### config.mk
export PLATFORM = ihp-sg13g2
export DESIGN_NAME = pipe_stage_chain
export DESIGN_NICKNAME = d
export VERILOG_FILES = /design/src/rtl/arm_pipe_pkg.sv /design/src/rtl/pipe_stage_slot.sv /design/src/rtl/pipe_stage_chain.sv
export SDC_FILE = /design/constraint.sdc
export NUM_CORES = 1
export LEC_CHECK = 0
export ABC_AREA = 1
export BUFFER_PORTS_ARGS = -buffer_cell sg13g2_buf_2
export CAP_MARGIN = 20
export CORE_MARGIN = 24
export CORE_UTILIZATION = 45
export DETAILED_ROUTE_END_ITERATION = 16
export PLACE_DENSITY = 0.64
export SYNTH_ARGS = -nofsm -noshare
export SYNTH_HDL_FRONTEND = slang
export SYNTH_SLANG_ARGS = --single-unit
export TNS_END_PERCENT = 20
### constraint.sdc
create_clock -name clk -period 2.9 [get_ports clk]
set_clock_uncertainty 0.2 [all_clocks]
set_input_delay 0.145 -clock clk [delete_from_list [all_inputs] [get_ports clk]]
set_output_delay 0.145 -clock clk [all_outputs]
set_load 0.01 [all_outputs]
### src/rtl/arm_pipe_pkg.sv
// Shared constants and types for the pipeline stage chain.
// The slot control struct is the only interface between the chain and its slots.
package arm_pipe_pkg;

    localparam int DefaultWidth = 32;
    localparam int DefaultDepth = 4;

    typedef struct packed {
        logic load;
        logic drop;
    } slotCtrl_t;

    // Bits needed to count 0..depth valid stages.
    function automatic int occWidth(input int depth);
        return $clog2(depth + 1);
    endfunction

endpackage

### src/rtl/pipe_stage_slot.sv
// One pipeline slot: a valid bit plus a payload register.
// Load wins over drop; with neither asserted the slot holds its contents.
module pipe_stage_slot
    import arm_pipe_pkg::*;
#(
    parameter int WIDTH = DefaultWidth
) (
    input  logic             clk,
    input  logic             rst,
    input  slotCtrl_t        ctrl,
    input  logic [WIDTH-1:0] loadData,
    output logic             valid,
    output logic [WIDTH-1:0] payload
);

    always_ff @(posedge clk or negedge rst) begin
        if (!rst) begin
            valid   <= 1'b0;
            payload <= '0;
        end else if (ctrl.load) begin
            valid   <= 1'b1;
            payload <= loadData;
        end else if (ctrl.drop) begin
            valid   <= 1'b0;
        end
    end

endmodule

### src/rtl/pipe_stage_chain.sv
// Elastic pipeline of DEPTH slots with bubble collapse, global stall and per-stage flush.
// The advance chain is resolved from the last stage backward, so in_valid never reaches out_valid.
module pipe_stage_chain
    import arm_pipe_pkg::*;
#(
    parameter int WIDTH = DefaultWidth,
    parameter int DEPTH = DefaultDepth
) (
    input  logic                         clk,
    input  logic                         rst,
    input  logic                         in_valid,
    input  logic [WIDTH-1:0]             in_data,
    output logic                         in_ready,
    output logic                         out_valid,
    output logic [WIDTH-1:0]             out_data,
    input  logic                         out_ready,
    input  logic                         stall,
    input  logic [DEPTH-1:0]             flush_mask,
    output logic [DEPTH-1:0]             stage_valid,
    output logic [occWidth(DEPTH)-1:0]   occupancy
);

    localparam int OccW = occWidth(DEPTH);
    localparam logic [OccW-1:0] OccOne = OccW'(1);

    logic [DEPTH-1:0] advance;
    logic [DEPTH-1:0] loadVec;
    logic [DEPTH-1:0] dropVec;
    logic [DEPTH-1:0] killedValid;
    logic [WIDTH-1:0] payload [DEPTH];
    logic             headRoom;
    logic             accept;
    logic             deliver;
    logic [OccW-1:0]  occNext;

    // room carries "the slot ahead is free or vacating" one stage further back each iteration.
    always_comb begin
        logic room;
        logic go;
        advance = '0;
        room    = out_ready;
        go      = 1'b0;
        for (int i = DEPTH - 1; i >= 0; i--) begin
            go         = stage_valid[i] && !flush_mask[i] && !stall && room;
            advance[i] = go;
            room       = !stage_valid[i] || go;
        end
        headRoom = room;
    end

    assign in_ready  = rst && !stall && (flush_mask == '0) && headRoom;
    assign out_valid = rst && stage_valid[DEPTH-1] && !flush_mask[DEPTH-1] && !stall;
    assign out_data  = payload[DEPTH-1];

    assign accept  = in_valid && in_ready;
    assign deliver = out_valid && out_ready;

    assign loadVec     = {advance[DEPTH-2:0], accept};
    assign dropVec     = flush_mask | advance;
    assign killedValid = stage_valid & flush_mask;

    for (genvar i = 0; i < DEPTH; i++) begin : gSlot
        logic [WIDTH-1:0] feed;
        slotCtrl_t        ctrl;

        if (i == 0) begin : gHead
            assign feed = in_data;
        end else begin : gBody
            assign feed = payload[i-1];
        end

        assign ctrl = '{load: loadVec[i], drop: dropVec[i]};

        pipe_stage_slot #(
            .WIDTH(WIDTH)
        ) uSlot (
            .clk      (clk),
            .rst      (rst),
            .ctrl     (ctrl),
            .loadData (feed),
            .valid    (stage_valid[i]),
            .payload  (payload[i])
        );
    end

    // A delivered stage is never a killed one, so the running value stays within 0..DEPTH.
    always_comb begin
        occNext = occupancy;
        if (accept) begin
            occNext = occNext + OccOne;
        end
        if (deliver) begin
            occNext = occNext - OccOne;
        end
        for (int i = 0; i < DEPTH; i++) begin
            if (killedValid[i]) begin
                occNext = occNext - OccOne;
            end
        end
    end

    always_ff @(posedge clk or negedge rst) begin
        if (!rst) begin
            occupancy <= '0;
        end else begin
            occupancy <= occNext;
        end
    end

endmodule

Word level (Yosys, flattened, before mapping)
Index checks and enable logic that the tools add are counted.
{"block": "totals", "in_bits": 41, "out_inout_bits": 41, "wordCells": 69, "register_bits": 135}
{"block": "classes", "reduce_logical": 38, "mux": 14, "bitwise_logic": 2, "add_sub_neg": 6}
{"cell": "logical AND 1 bit", "n": 20}
{"cell": "two-way mux 3 bit", "n": 6}
{"cell": "subtractor 3 x 1 -> 3 bit, second input constant", "n": 5}
{"cell": "logical NOT 1 bit", "n": 9}
{"cell": "two-way mux 1 bit", "n": 8}
{"cell": "nonzero test 2 bit", "n": 4}
{"cell": "AND 4 bit", "n": 1}
{"cell": "logical NOT 4 bit", "n": 1}
{"cell": "logical OR 1 bit", "n": 4}
{"cell": "OR 4 bit", "n": 1}
{"cell": "adder 3 x 1 -> 3 bit, second input constant", "n": 1}

Logic depth before layout (Yosys ltp)
Gate-level depths: netlist of the first run.
{"block": "logic_depth", "depth_word": 24, "ltp_mapped": 22, "ltp_nobuf": 20}

Modules after synthesis
From an unflattened synthesis of the first run, not the netlist that was laid out.
{"block": "hier_totals", "cells_unflattened": 651, "area_unflattened_um2": 12252.6}
{"mod": "pipe_stage_slot", "cells_per_inst": 140, "seq_area_each_um2": 1616.6, "instances": 4, "area_each_um2": 2830.5}
{"mod": "pipe_stage_chain", "cells_per_inst": 91, "seq_area_each_um2": 147.0, "instances": 1, "area_each_um2": 930.8}

Worst setup path before layout of the first run
Ideal clock, no wire load.
{"block": "synth_timing", "kind": "reg2reg", "start": "register gSlot[3].uSlot.valid", "end": "register occupancy[2]", "synth_period_minus_slack_ns": 1.877, "path_stages_with_launch": 22, "t_arrival_ns": 1.559, "setup_slack_ns": 1.023, "setup_ns": 0.118, "required_ns": 2.582, "path_buffers": 2, "cell_sequence": "dfrbpq_1 > nand2_1 > inv_2 > nor2_1 > nand2_1 > buf_4 > nand3_1 > nand2_2 > nand2_2 > nand4_1 > buf_2 > nand2_2 > nand2_2 > nand3_1 > inv_2 > xnor2_1 > nand2_1 > nand2_1 > nand3_1 > nand2_1 > nand2_1 > nand2_1"}
{"block": "synth_via", "elab_chain_len": 23, "elab_cells_between_ends": 29, "cone_classes": "add/sub (5); mux (6); bitwise (1); reduce/logical (17)"}
{"element": "start, declared", "line_no": "pipe_stage_slot.sv:12", "source": "output logic valid,"}
{"element": "start signal, assigned", "line_no": "pipe_stage_slot.sv:18", "source": "valid <= 1'b0;"}
{"element": "start signal, assigned", "line_no": "pipe_stage_slot.sv:21", "source": "valid <= 1'b1;"}
{"element": "start signal, assigned", "line_no": "pipe_stage_slot.sv:24", "source": "valid <= 1'b0;"}
{"element": "logical AND 1 bit (3 in series)", "line_no": "pipe_stage_chain.sv:44", "source": "go = stage_valid[i] && !flush_mask[i] && !stall && room;"}
{"element": "logical OR 1 bit", "line_no": "pipe_stage_chain.sv:46", "source": "room = !stage_valid[i] || go;"}
{"element": "logical AND 1 bit", "line_no": "pipe_stage_chain.sv:44"}
{"element": "logical OR 1 bit", "line_no": "pipe_stage_chain.sv:46"}
{"element": "logical AND 1 bit", "line_no": "pipe_stage_chain.sv:44"}
{"element": "logical OR 1 bit", "line_no": "pipe_stage_chain.sv:46"}
{"element": "logical AND 1 bit", "line_no": "pipe_stage_chain.sv:44"}
{"element": "logical OR 1 bit", "line_no": "pipe_stage_chain.sv:46"}
{"element": "[6 not listed]"}
{"element": "two-way mux 3 bit", "line_no": "pipe_stage_chain.sv:96", "source": "if (killedValid[i]) begin"}
{"element": "subtractor 3 x 1 -> 3 bit", "line_no": "pipe_stage_chain.sv:97", "source": "occNext = occNext - OccOne;"}
{"element": "two-way mux 3 bit", "line_no": "pipe_stage_chain.sv:96"}
{"element": "subtractor 3 x 1 -> 3 bit", "line_no": "pipe_stage_chain.sv:97"}
{"element": "two-way mux 3 bit", "line_no": "pipe_stage_chain.sv:96"}
{"element": "subtractor 3 x 1 -> 3 bit", "line_no": "pipe_stage_chain.sv:97"}
{"element": "two-way mux 3 bit (*)", "line_no": "pipe_stage_chain.sv:96"}
{"element": "named net occNext[2]", "line_no": "pipe_stage_chain.sv:34", "source": "logic [OccW-1:0] occNext;"}
{"element": "end signal, assigned", "line_no": "pipe_stage_chain.sv:106", "source": "occupancy <= occNext;"}
{"element": "end, declared", "line_no": "pipe_stage_chain.sv:20", "source": "output logic [occWidth(DEPTH)-1:0] occupancy"}
Mark *: on every way through the listed nets, which the timed path passes. The rest lies on a longest branch.
A chain may end at the register's enable or synchronous reset.

Worst setup path after layout of the first run
{"block": "layout_timing", "start": "input port flush_mask[2]", "end": "register occupancy[2]"}
{"block": "layout_via", "elab_chain_len": 22, "elab_cells_between_ends": 25, "cone_classes": "add/sub (5); mux (6); bitwise (1); reduce/logical (13)"}
{"element": "start, declared", "line_no": "pipe_stage_chain.sv:18", "source": "input logic [DEPTH-1:0] flush_mask,"}
{"element": "logical NOT 1 bit", "line_no": "pipe_stage_chain.sv:44"}
{"element": "logical AND 1 bit (3 in series)", "line_no": "pipe_stage_chain.sv:44"}
{"element": "logical OR 1 bit", "line_no": "pipe_stage_chain.sv:46"}
{"element": "logical AND 1 bit", "line_no": "pipe_stage_chain.sv:44"}
{"element": "logical OR 1 bit", "line_no": "pipe_stage_chain.sv:46"}
{"element": "logical AND 1 bit", "line_no": "pipe_stage_chain.sv:44"}
{"element": "logical OR 1 bit", "line_no": "pipe_stage_chain.sv:46"}
{"element": "logical AND 1 bit", "line_no": "pipe_stage_chain.sv:51", "source": "assign in_ready = rst && !stall && (flush_mask == '0) && headRoom;"}
{"element": "[5 not listed]"}
{"element": "two-way mux 3 bit", "line_no": "pipe_stage_chain.sv:96"}
{"element": "subtractor 3 x 1 -> 3 bit", "line_no": "pipe_stage_chain.sv:97"}
{"element": "two-way mux 3 bit", "line_no": "pipe_stage_chain.sv:96"}
{"element": "subtractor 3 x 1 -> 3 bit", "line_no": "pipe_stage_chain.sv:97"}
{"element": "two-way mux 3 bit (*)", "line_no": "pipe_stage_chain.sv:96"}
{"element": "subtractor 3 x 1 -> 3 bit", "line_no": "pipe_stage_chain.sv:97"}
{"element": "two-way mux 3 bit (*)", "line_no": "pipe_stage_chain.sv:96"}
{"element": "named net occNext[2]", "line_no": "pipe_stage_chain.sv:34"}
Marked as above.

==> results of run 1 <==
==> final cells by class <==
class,instances,area (um^2)
Clock buffer,49,1500
Clock inverter,7,38.1
Fill cell,1058,8230
Inverter,68,374
Multi-Input combinational cell,314,2810
Sequential cell,135,6610
Timing Repair Buffer,183,1870
==> state kept, by name (all words and copies together) (netlist names) <==
signal               count
gSlot.uSlot.payload    128
occupancy                3
gSlot.uSlot.valid        4
==> per-layer routing <==
layer	routed length, um	part of all wire [%]	track usage (%)	vias up
Metal5	0	0	0	-
Metal4	220	1.2	0	0
Metal3	8390	47	10.8	48
Metal2	9080	51	15.0	1783
Metal1	-	-	-	2274
==> synthesized netlist by cell type (2+ instances only) <==
library cell / instances / share of area [%]
nand2_2: 4 / 0.43
o21ai_1: 62 / 5.6
inv_1: 66 / 3.6
buf_1: 31 / 2.2
nand2b_1: 3 / 0.27
xnor2_1: 6 / 0.87
nand3_1: 14 / 1.3
buf_2: 2 / 0.18
nor2b_1: 2 / 0.18
nand4_1: 2 / 0.22
nor2_1: 62 / 4.5
a21oi_1: 57 / 5.1
nand2_1: 78 / 5.6
dfrbpq_1: 135 / 66
inv_2: 2 / 0.14
xor2_1: 2 / 0.29
nand3b_1: 2 / 0.25
mux2_1: 16 / 2.9
==> where the power goes <==
group          switching, W  internal, W
Combinational      0.000162     0.000145
Sequential        0.0000528      0.00268
Clock              0.000653      0.00164
Total              0.000868      0.00447
==> critical path: cells and delay by family <==
family                 cells  cell delay [ns]
AND/OR/NAND/NOR           13             1.24
buffers and inverters      3             0.48
XOR/XNOR                   3             0.54
==> through the flow <==
| stage | utilization (%) | hold WS, ns | std cells | cell area [um^2] |
|---|---|---|---|---|
| after floorplan | - | 0.0268 | 551 | 10100 |
| after global placement | 51.1 | 0.0776 | 656 | 11000 |
| after detailed placement | 51.1 | 0.0814 | 656 | 11000 |
| after CTS | 61.6 | 0.0298 | 756 | 13200 |
| after global routing | 61.6 | 0.0858 | 756 | 13200 |
| final | 61.6 | 0.0612 | 756 | 13200 |
==> cells by family after synthesis <==
| family | synth area share [%] |
|---|---|
| AO/OA/AOI/OAI | 10.7 |
| XOR/XNOR | 1.16 |
| buffers and inverters | 6.28 |
| flip-flops | 65.8 |
| multiplexers | 2.89 |
| AND/OR/NAND/NOR | 13.2 |
==> path summary, 6_finish.rpt <==
check,startpoint,end,cells past startpoint
worst max-delay path,flush_mask[2],occupancy[2],19
worst min-delay path,in_valid,gSlot[0].uSlot.payload[26],4
worst max register to register,gSlot[2].uSlot.valid,occupancy[2],16
worst min register to register,gSlot[1].uSlot.payload[31],gSlot[1].uSlot.payload[31],2
max in group asynchronous,rst,gSlot[0].uSlot.payload[29],7
min in group asynchronous,rst,gSlot[0].uSlot.payload[3],2
==> timing repair <==
| item | CTS | global route |
|---|---|---|
| hold endpoints to repair | 45 | 0 |
| hold buffers | 44 | 0 |
| resized for setup | 0 | 0 |
==> flow_metrics.tcl, run 1 <==
set metrics [dict create \
    p_total_w 0.00533 \
    syn_area_per_cell_um2 18.2 \
    cts_tree "done" \
    rows 38 \
    p_per_area_nw_per_um2 404 \
    cts_num_sinks 135 \
    antenna_found_initial 0 \
    crit_path_max_fanout 8 \
    die_height_um 197 \
    cts_root_buffer "buf_8" \
    violations "max-fanout violations" \
    diodes 0 \
    ios 82 \
    ys_ff_latch 135 \
    cts_setup_buffers 0 \
    leakage_nw 623 \
    via_per_inst 5.43 \
    layout-drive-gt1-share_pct 18.1 \
    rsz0062_at_grt "no" \
    cpMostUsedCell "nand2_1" \
    ys_seq_area_share_pct 65.8 \
    fin_tns_setup_ns 0 \
    synthFlopType "dfrbpq_1" \
    hp-class "in -> reg" \
    slowest_delay_ns 0.36 \
    clkTransAtPathRegs_ns 0.02 \
    drv_slew 0 \
    grt_usage_pct 6.33 \
    fin_crit_sh_pct 80.9 \
    antenna_left 0 \
    yosys_warnings 1 \
    grt_max_degree 17 \
    start_util_pct 46.9 \
    layout_commonest_cell "dfrbpq_1" \
    drtIter0Drc 194 \
    drc 0 \
    netlist_instances 551 \
    die_width_um 197 \
    die-area_um2 39000 \
    hpwl_um 13200 \
    reg2reg_slack_ns 0.58 \
    slowest_stage "dlygate4sd3_1" \
    detail_route.wl_per_cell_um 23.4 \
    portBuffers 81 \
    crit_chain "dlygate4sd3_1 -> buf_2 -> inv_1 -> nand2_1 -> nor2_1 -> nand2_1 -> nand3_1 -> nand2_2 -> nand2_2 -> nand4_1 -> xnor2_1 -> xnor2_1 -> xnor2_1 -> nand2_1 -> nand2_1 -> nand3_1 -> nand2_1 -> nand2_1 -> nand2_1" \
    drv_fanout 1 \
    core_area_um2 21400 \
    grt_pass1_wl_um 28500 \
    cts_buffers 49 \
    clock_latency_ns 0.36 \
    nWellTaps 0 \
    ys_types 23 \
    pre_cts_ws_ns 0.594 \
    vias 4105 \
    max-slew-margin-rel_pct 87.6 \
    setup_violations 0 \
    final_cell_mix "dfrbpq_1, buf_2, nand2_1, inv_1" \
    synthToLayoutAreaGrowth_pct 31.4 \
    fin_nets 792 \
    htreeDepth 5 \
    hold_viol 0 \
    outcome "finished, violations left" \
    syn_area_um2 10100 \
    ir_drop_v 0.00993 \
    worst_pin_slew_ns 0.311 \
    critPathLaunchType "input pin" \
    syn-num-nets 592 \
    crit_arrival_ns 2.39 \
    cts.path.max_buffers 3 \
    path_class "in -> reg" \
    drv_cap 0 \
    clock.fmax_mhz 426 \
    period_needed_ns 2.35 \
    wl_um 17700 \
    setup_ws_ns 0.553 \
    grt_pass1_vias 4395 \
    place_congestion 0.501 \
    worstPathRequired_ns 2.95 \
    overflow 0 \
    end_kind "register" \
    dr.pass1.iters 4 \
]
Note: power is estimated with default switching activity, not from simulation.
==> run 2: changes to the inputs <==
--- a/config.mk
+++ b/config.mk
@@ -5,13 +5,13 @@
 export SDC_FILE = /design/constraint.sdc
 export NUM_CORES = 1
 export LEC_CHECK = 0
-export ABC_AREA = 1
+export ABC_AREA = 0
 export BUFFER_PORTS_ARGS = -buffer_cell sg13g2_buf_2
 export CAP_MARGIN = 20
 export CORE_MARGIN = 24
 export CORE_UTILIZATION = 45
 export DETAILED_ROUTE_END_ITERATION = 16
-export PLACE_DENSITY = 0.64
+export PLACE_DENSITY = 0.67
 export SYNTH_ARGS = -nofsm -noshare
 export SYNTH_HDL_FRONTEND = slang
 export SYNTH_SLANG_ARGS = --single-unit
==> constraint.sdc (replaced) <==
create_clock -name clk -period 2.01 [get_ports clk]
set_clock_uncertainty 0.2 [all_clocks]
set_input_delay 0.1005 -clock clk [delete_from_list [all_inputs] [get_ports clk]]
set_output_delay 0.1005 -clock clk [all_outputs]
set_load 0.01 [all_outputs]
==> flow_metrics.tcl, run 2 <==
set metrics [dict create \
    outcome "finished, violations left" \
    violations "max-fanout violations" \
    drtIter0Drc 152 \
    syn_area_per_cell_um2 26.8 \
    grt_pass1_wl_um 27200 \
    fin_tns_setup_ns 0 \
    via_per_inst 5.99 \
    cts_root_buffer "buf_8" \
    largest_register_ffs 128 \
    cts_resized 0 \
    synth_top_area_share_pct 66.6 \
    path_class "reg -> reg" \
    p_per_area_nw_per_um2 572 \
    synth_top_cell_by_area "dfrbpq_1" \
    layout_commonest_cell "dfrbpq_1" \
    vias 3427 \
    yosys-top-cells-count "dfrbpq_1, mux2_1, buf_1" \
    cts_num_sinks 135 \
    cts_setup_buffers 0 \
    rsz0062_at_grt "no" \
    worstPathRequired_ns 2.04 \
    ys_seq_area_share_pct 66.6 \
    regMostFlops "gSlot.uSlot.payload" \
    period_needed_ns 1.76 \
    htreeDepth 5 \
    synthToLayoutAreaGrowth_pct 31.5 \
    portBuffers 81 \
    fin_nets 608 \
    grt_usage_pct 6.20 \
    die-area_um2 38600 \
    drv_cap 0 \
    crit_arrival_ns 1.79 \
    reg_top3 "gSlot.uSlot.payload x128, gSlot.uSlot.valid x4, occupancy x3" \
    drv_fanout 1 \
    syn_area_um2 9930 \
    antenna_left 0 \
    place_congestion 0.513 \
    worst_pin_slew_ns 0.389 \
    end_kind "register" \
    wl_um 17600 \
    setup_violations 0 \
    die_width_um 197 \
    leakage_nw 632 \
    synth_area_leaders "dfrbpq_1, mux2_1, xnor2_1, buf_1, nor2_1" \
    clkTransAtPathRegs_ns 0.02 \
    dr.pass1.iters 5 \
    crit_path_max_fanout 8 \
    hold_viol 0 \
    diodes 0 \
    die_height_um 197 \
    synthFlopType "dfrbpq_1" \
    hpwl_um 12900 \
    drc 0 \
    grt_max_degree 17 \
    cts_buffers 49 \
    clock.fmax_mhz 570 \
    antenna_found_initial 0 \
    start_util_pct 46.6 \
    ys_types 26 \
    yosysMostFrequentCell "dfrbpq_1" \
    syn-num-nets 411 \
    ys_ff_latch 135 \
    core_area_um2 21300 \
    fin_crit_sh_pct 87.3 \
    yosys_warnings 1 \
    layout-drive-gt1-share_pct 23.6 \
    cts_tree "done" \
    critPathLaunchType "register" \
    fin_util_pct 61.3 \
    max-slew-margin-rel_pct 84.5 \
    grt_pass1_vias 3846 \
    rows 38 \
    netlist_instances 370 \
    nWellTaps 0 \
    ir_drop_v 0.00515 \
    ios 82 \
    final_cell_mix "dfrbpq_1, mux2_1, buf_2, buf_1, dlygate4sd3_1" \
    clock_latency_ns 0.36 \
    detail_route.wl_per_cell_um 30.8 \
    drv_slew 0 \
    hp-class "in -> reg" \
    overflow 0 \
    cts.path.max_buffers 3 \
]
-- run 2: metrics by stage --
step           hold slack, ns  std cells  cell area [um^2]  setup slack [ns]  total power, W
3_5_place_dp           0.0904        476             10900             0.261         0.00415
5_1_grt                0.0571        572             13100             0.101         0.00767
2_1_floorplan        -0.00249        370              9930             0.509         0.00401
4_1_cts                0.0382        572             13100             0.242         0.00751
3_3_place_gp           0.0912        476             10900             0.356         0.00414
6_report               0.0484        572             13100             0.255         0.00747
-- run 2: repair_timing --
action                                 4_1_cts  5_1_grt
setup endpoints to repair                    0        0
hold buffers                                40        0
endpoints found under the hold margin       40        0
-- run 2: routing by layer --
metal | vias up | wire [um] | track usage, %
Metal1 | 1823 | - | -
Metal2 | 1567 | 9720 | 15.9
Metal3 | 37 | 7600 | 9.59
Metal4 | 0 | 274 | 0.0455
Metal5 | - | 0 | 0
-- run 2: worst max-delay path, stage by stage (launching register included) --
cell      delay, ns
dfrbpq_1       0.24
o21ai_1        0.10
a21oi_1        0.17
a21oi_2        0.12
buf_1          0.16
mux2_1         0.15
a22oi_1        0.10
xnor2_1        0.14
nand3_1        0.13
xnor2_1        0.13
-- run 2: kinds of logic (layout without fill, tap and decap cells) --
kind of cell	count (synthesis)	count (layout)	share of synthesized area [%]
DFF	135	135	66.6
muxes	129	129	23.6
and+or+nand+nor	48	48	4.26
buffers and inverters	27	229	1.90
AOI/OAI and AO/OA	20	20	2.03
xor gates and xnor gates	11	11	1.61
-- run 2: final timing paths --
| check | slack, ns | depth (start not counted) | start | end |
|---|---|---|---|---|
| worst max register to register | 0.25 | 9 | gSlot[3].uSlot.valid | occupancy[2] |
| worst max-delay path | 0.25 | 9 | gSlot[3].uSlot.valid | occupancy[2] |
| min in group asynchronous | 0.27 | 3 | rst | gSlot[3].uSlot.payload[19] |
| max in group asynchronous | 0.33 | 7 | rst | gSlot[1].uSlot.payload[29] |
| worst min register to register | 0.11 | 1 | gSlot[2].uSlot.payload[31] | gSlot[3].uSlot.payload[31] |
| worst min-delay path | 0.05 | 5 | stall | gSlot[1].uSlot.payload[1] |
-- run 2: cell type report --
class | count | area (um^2)
inverters | 7 | 38.1
clock buffers | 49 | 1500
flip-flops and latches | 135 | 6610
multi-input cells | 208 | 3120
clock inverters | 7 | 38.1
repair buffers | 166 | 1730
fillers | 993 | 8250
-- run 2: where the power goes --
group | switching, W | internal [W] | total [W]
combinational | 0.000140 | 0.000166 | 0.000306
sequential | 0.0000542 | 0.00380 | 0.00386
clock | 0.000937 | 0.00236 | 0.00330
==> run 3: changes to the inputs <==
--- a/config.mk
+++ b/config.mk
@@ -11,7 +11,7 @@
 export CORE_MARGIN = 24
 export CORE_UTILIZATION = 45
 export DETAILED_ROUTE_END_ITERATION = 16
-export PLACE_DENSITY = 0.67
+export PLACE_DENSITY = 0.7
 export SYNTH_ARGS = -nofsm -noshare
 export SYNTH_HDL_FRONTEND = slang
 export SYNTH_SLANG_ARGS = --single-unit
==> flow_metrics.tcl, run 3 (synthesized netlist as in run 2, its figures left out) <==
set metrics [dict create \
    dr.pass1.iters 4 \
    vias 3453 \
    portBuffers 81 \
    drv_fanout 1 \
    outcome "finished, violations left" \
    clkTransAtPathRegs_ns 0.03 \
    htreeDepth 5 \
    hold_depth 5 \
    drtIter0Drc 153 \
    cts.path.max_buffers 3 \
    finalInstanceArea_um2 13100 \
    rsz0062_at_grt "no" \
    leakage_nw 631 \
    antenna_found_initial 0 \
    period_needed_ns 1.85 \
    placed_area_um2 10900 \
    crit_arrival_ns 1.89 \
    cpMostUsedCell "dlygate4sd3_1" \
    layout_commonest_cell "dfrbpq_1" \
    crit_path_max_fanout 6 \
    place_congestion 0.525 \
    wl_um 17600 \
    regMostFlops "gSlot.uSlot.payload" \
    path_class "reg -> reg" \
    grt_pass1_vias 3802 \
    rows 38 \
    fin_util_pct 61.5 \
    ios 82 \
    grt_busiest_layer "Metal2" \
    cts_hold_buf 43 \
    layoutNonFillerInstCount 576 \
    synthToLayoutAreaGrowth_pct 32.1 \
    hp-class "in -> reg" \
    cts_root_buffer "buf_8" \
    start_util_pct 46.6 \
    largest_register_ffs 128 \
    drc 0 \
    setup_violations 0 \
    drv_cap 0 \
    cp_num_buf_inv 2 \
    clock_latency_ns 0.37 \
    crit_chain "o21ai_1 -> a21oi_1 -> nor3_1 -> nor4_1 -> dlygate4sd3_1 -> or2_1 -> dlygate4sd3_1" \
    cts_resized 0 \
    place_inst 477 \
    ir_drop_v 0.00409 \
    use_metal4_pct 0 \
    cp_top_family "buffers and inverters" \
    r2r_cells 7 \
    fin_crit_sh_pct 92.0 \
    p_total_w 0.00750 \
    cts_buffers 49 \
    drv_slew 0 \
    detail_route.wl_per_cell_um 30.6 \
    critPathLaunchType "register" \
    slowest_stage "dlygate4sd3_1" \
    fin_nets 612 \
    grt_util_metal2_pct 15.9 \
    fin_tns_setup_ns 0 \
    worst_pin_slew_ns 0.460 \
    worstSetupPathDepth 7 \
    core_area_um2 21300 \
    hpwl_um 12600 \
    end_kind "register" \
    diodes 0 \
    die_height_um 197 \
    use_metal3_pct 9.86 \
    antenna_left 0 \
    cts_tree "done" \
    layout-drive-gt1-share_pct 24.3 \
    grt_pass1_wl_um 27500 \
    worstPathRequired_ns 2.05 \
    max-slew-margin-rel_pct 81.7 \
    clock.fmax_mhz 541 \
    violations "max-fanout violations" \
    overflow 0 \
    hold_viol 0 \
    die_width_um 197 \
    grt_max_degree 17 \
    reg_top3 "gSlot.uSlot.payload x128, gSlot.uSlot.valid x4, occupancy x3" \
    p_per_area_nw_per_um2 572 \
    die-area_um2 38600 \
    grt_usage_pct 6.28 \
    nWellTaps 0 \
    via_per_inst 5.99 \
    final_cell_mix "dfrbpq_1, mux2_1, buf_2, dlygate4sd3_1, buf_1" \
    cts_setup_buffers 0 \
    cts_num_sinks 135 \
    slowest_delay_ns 0.40 \
]
[run 3: final cells by class]
class	count	area [um^2]
Sequential cell	135	6610
Inverter	7	38.1
Clock inverter	7	38.1
Fill cell	984	8190
Timing Repair Buffer	170	1790
Multi-Input combinational cell	208	3120
Clock buffer	49	1500
[run 3: worst paths after layout]
| kind | slack, ns | end | start |
|---|---|---|---|
| setup / recovery | 0.16 | gSlot[0].uSlot.valid | gSlot[3].uSlot.valid |
| hold / removal | 0.08 | occupancy[0] | out_ready |
| setup reg to reg | 0.16 | gSlot[0].uSlot.valid | gSlot[3].uSlot.valid |
| hold reg to reg | 0.11 | gSlot[2].uSlot.payload[6] | gSlot[1].uSlot.payload[6] |
| max in group asynchronous | 0.35 | gSlot[0].uSlot.payload[11] | rst |
| min in group asynchronous | 0.31 | gSlot[1].uSlot.payload[22] | rst |
[run 3: worst reg2reg max path, stage by stage, from the launching register on]
cell	delay [ns]
dfrbpq_1	0.23
o21ai_1	0.09
a21oi_1	0.17
nor3_1	0.09
nor4_1	0.13
dlygate4sd3_1	0.40
or2_1	0.06
dlygate4sd3_1	0.35
[run 3: where the power goes]
group / internal [W] / switching [W] / total, W
clock: 0.00236 / 0.000964 / 0.00333
combinational: 0.000169 / 0.000146 / 0.000315
sequential: 0.00380 / 0.0000478 / 0.00385
[run 3: through the flow]
stage	hold WS, ns	setup WS [ns]
after floorplan	-0.00249	0.509
after global placement	0.0907	0.262
after detailed placement	0.0899	0.222
after CTS	0.0652	0.158
after global routing	0.0493	0.0265
final	0.0758	0.161
[run 3: metal layers]
metal	wire length [um]	vias up
Metal1	-	1819
Metal3	7760	45
Metal5	0	-
Metal2	9570	1589
Metal4	307	0
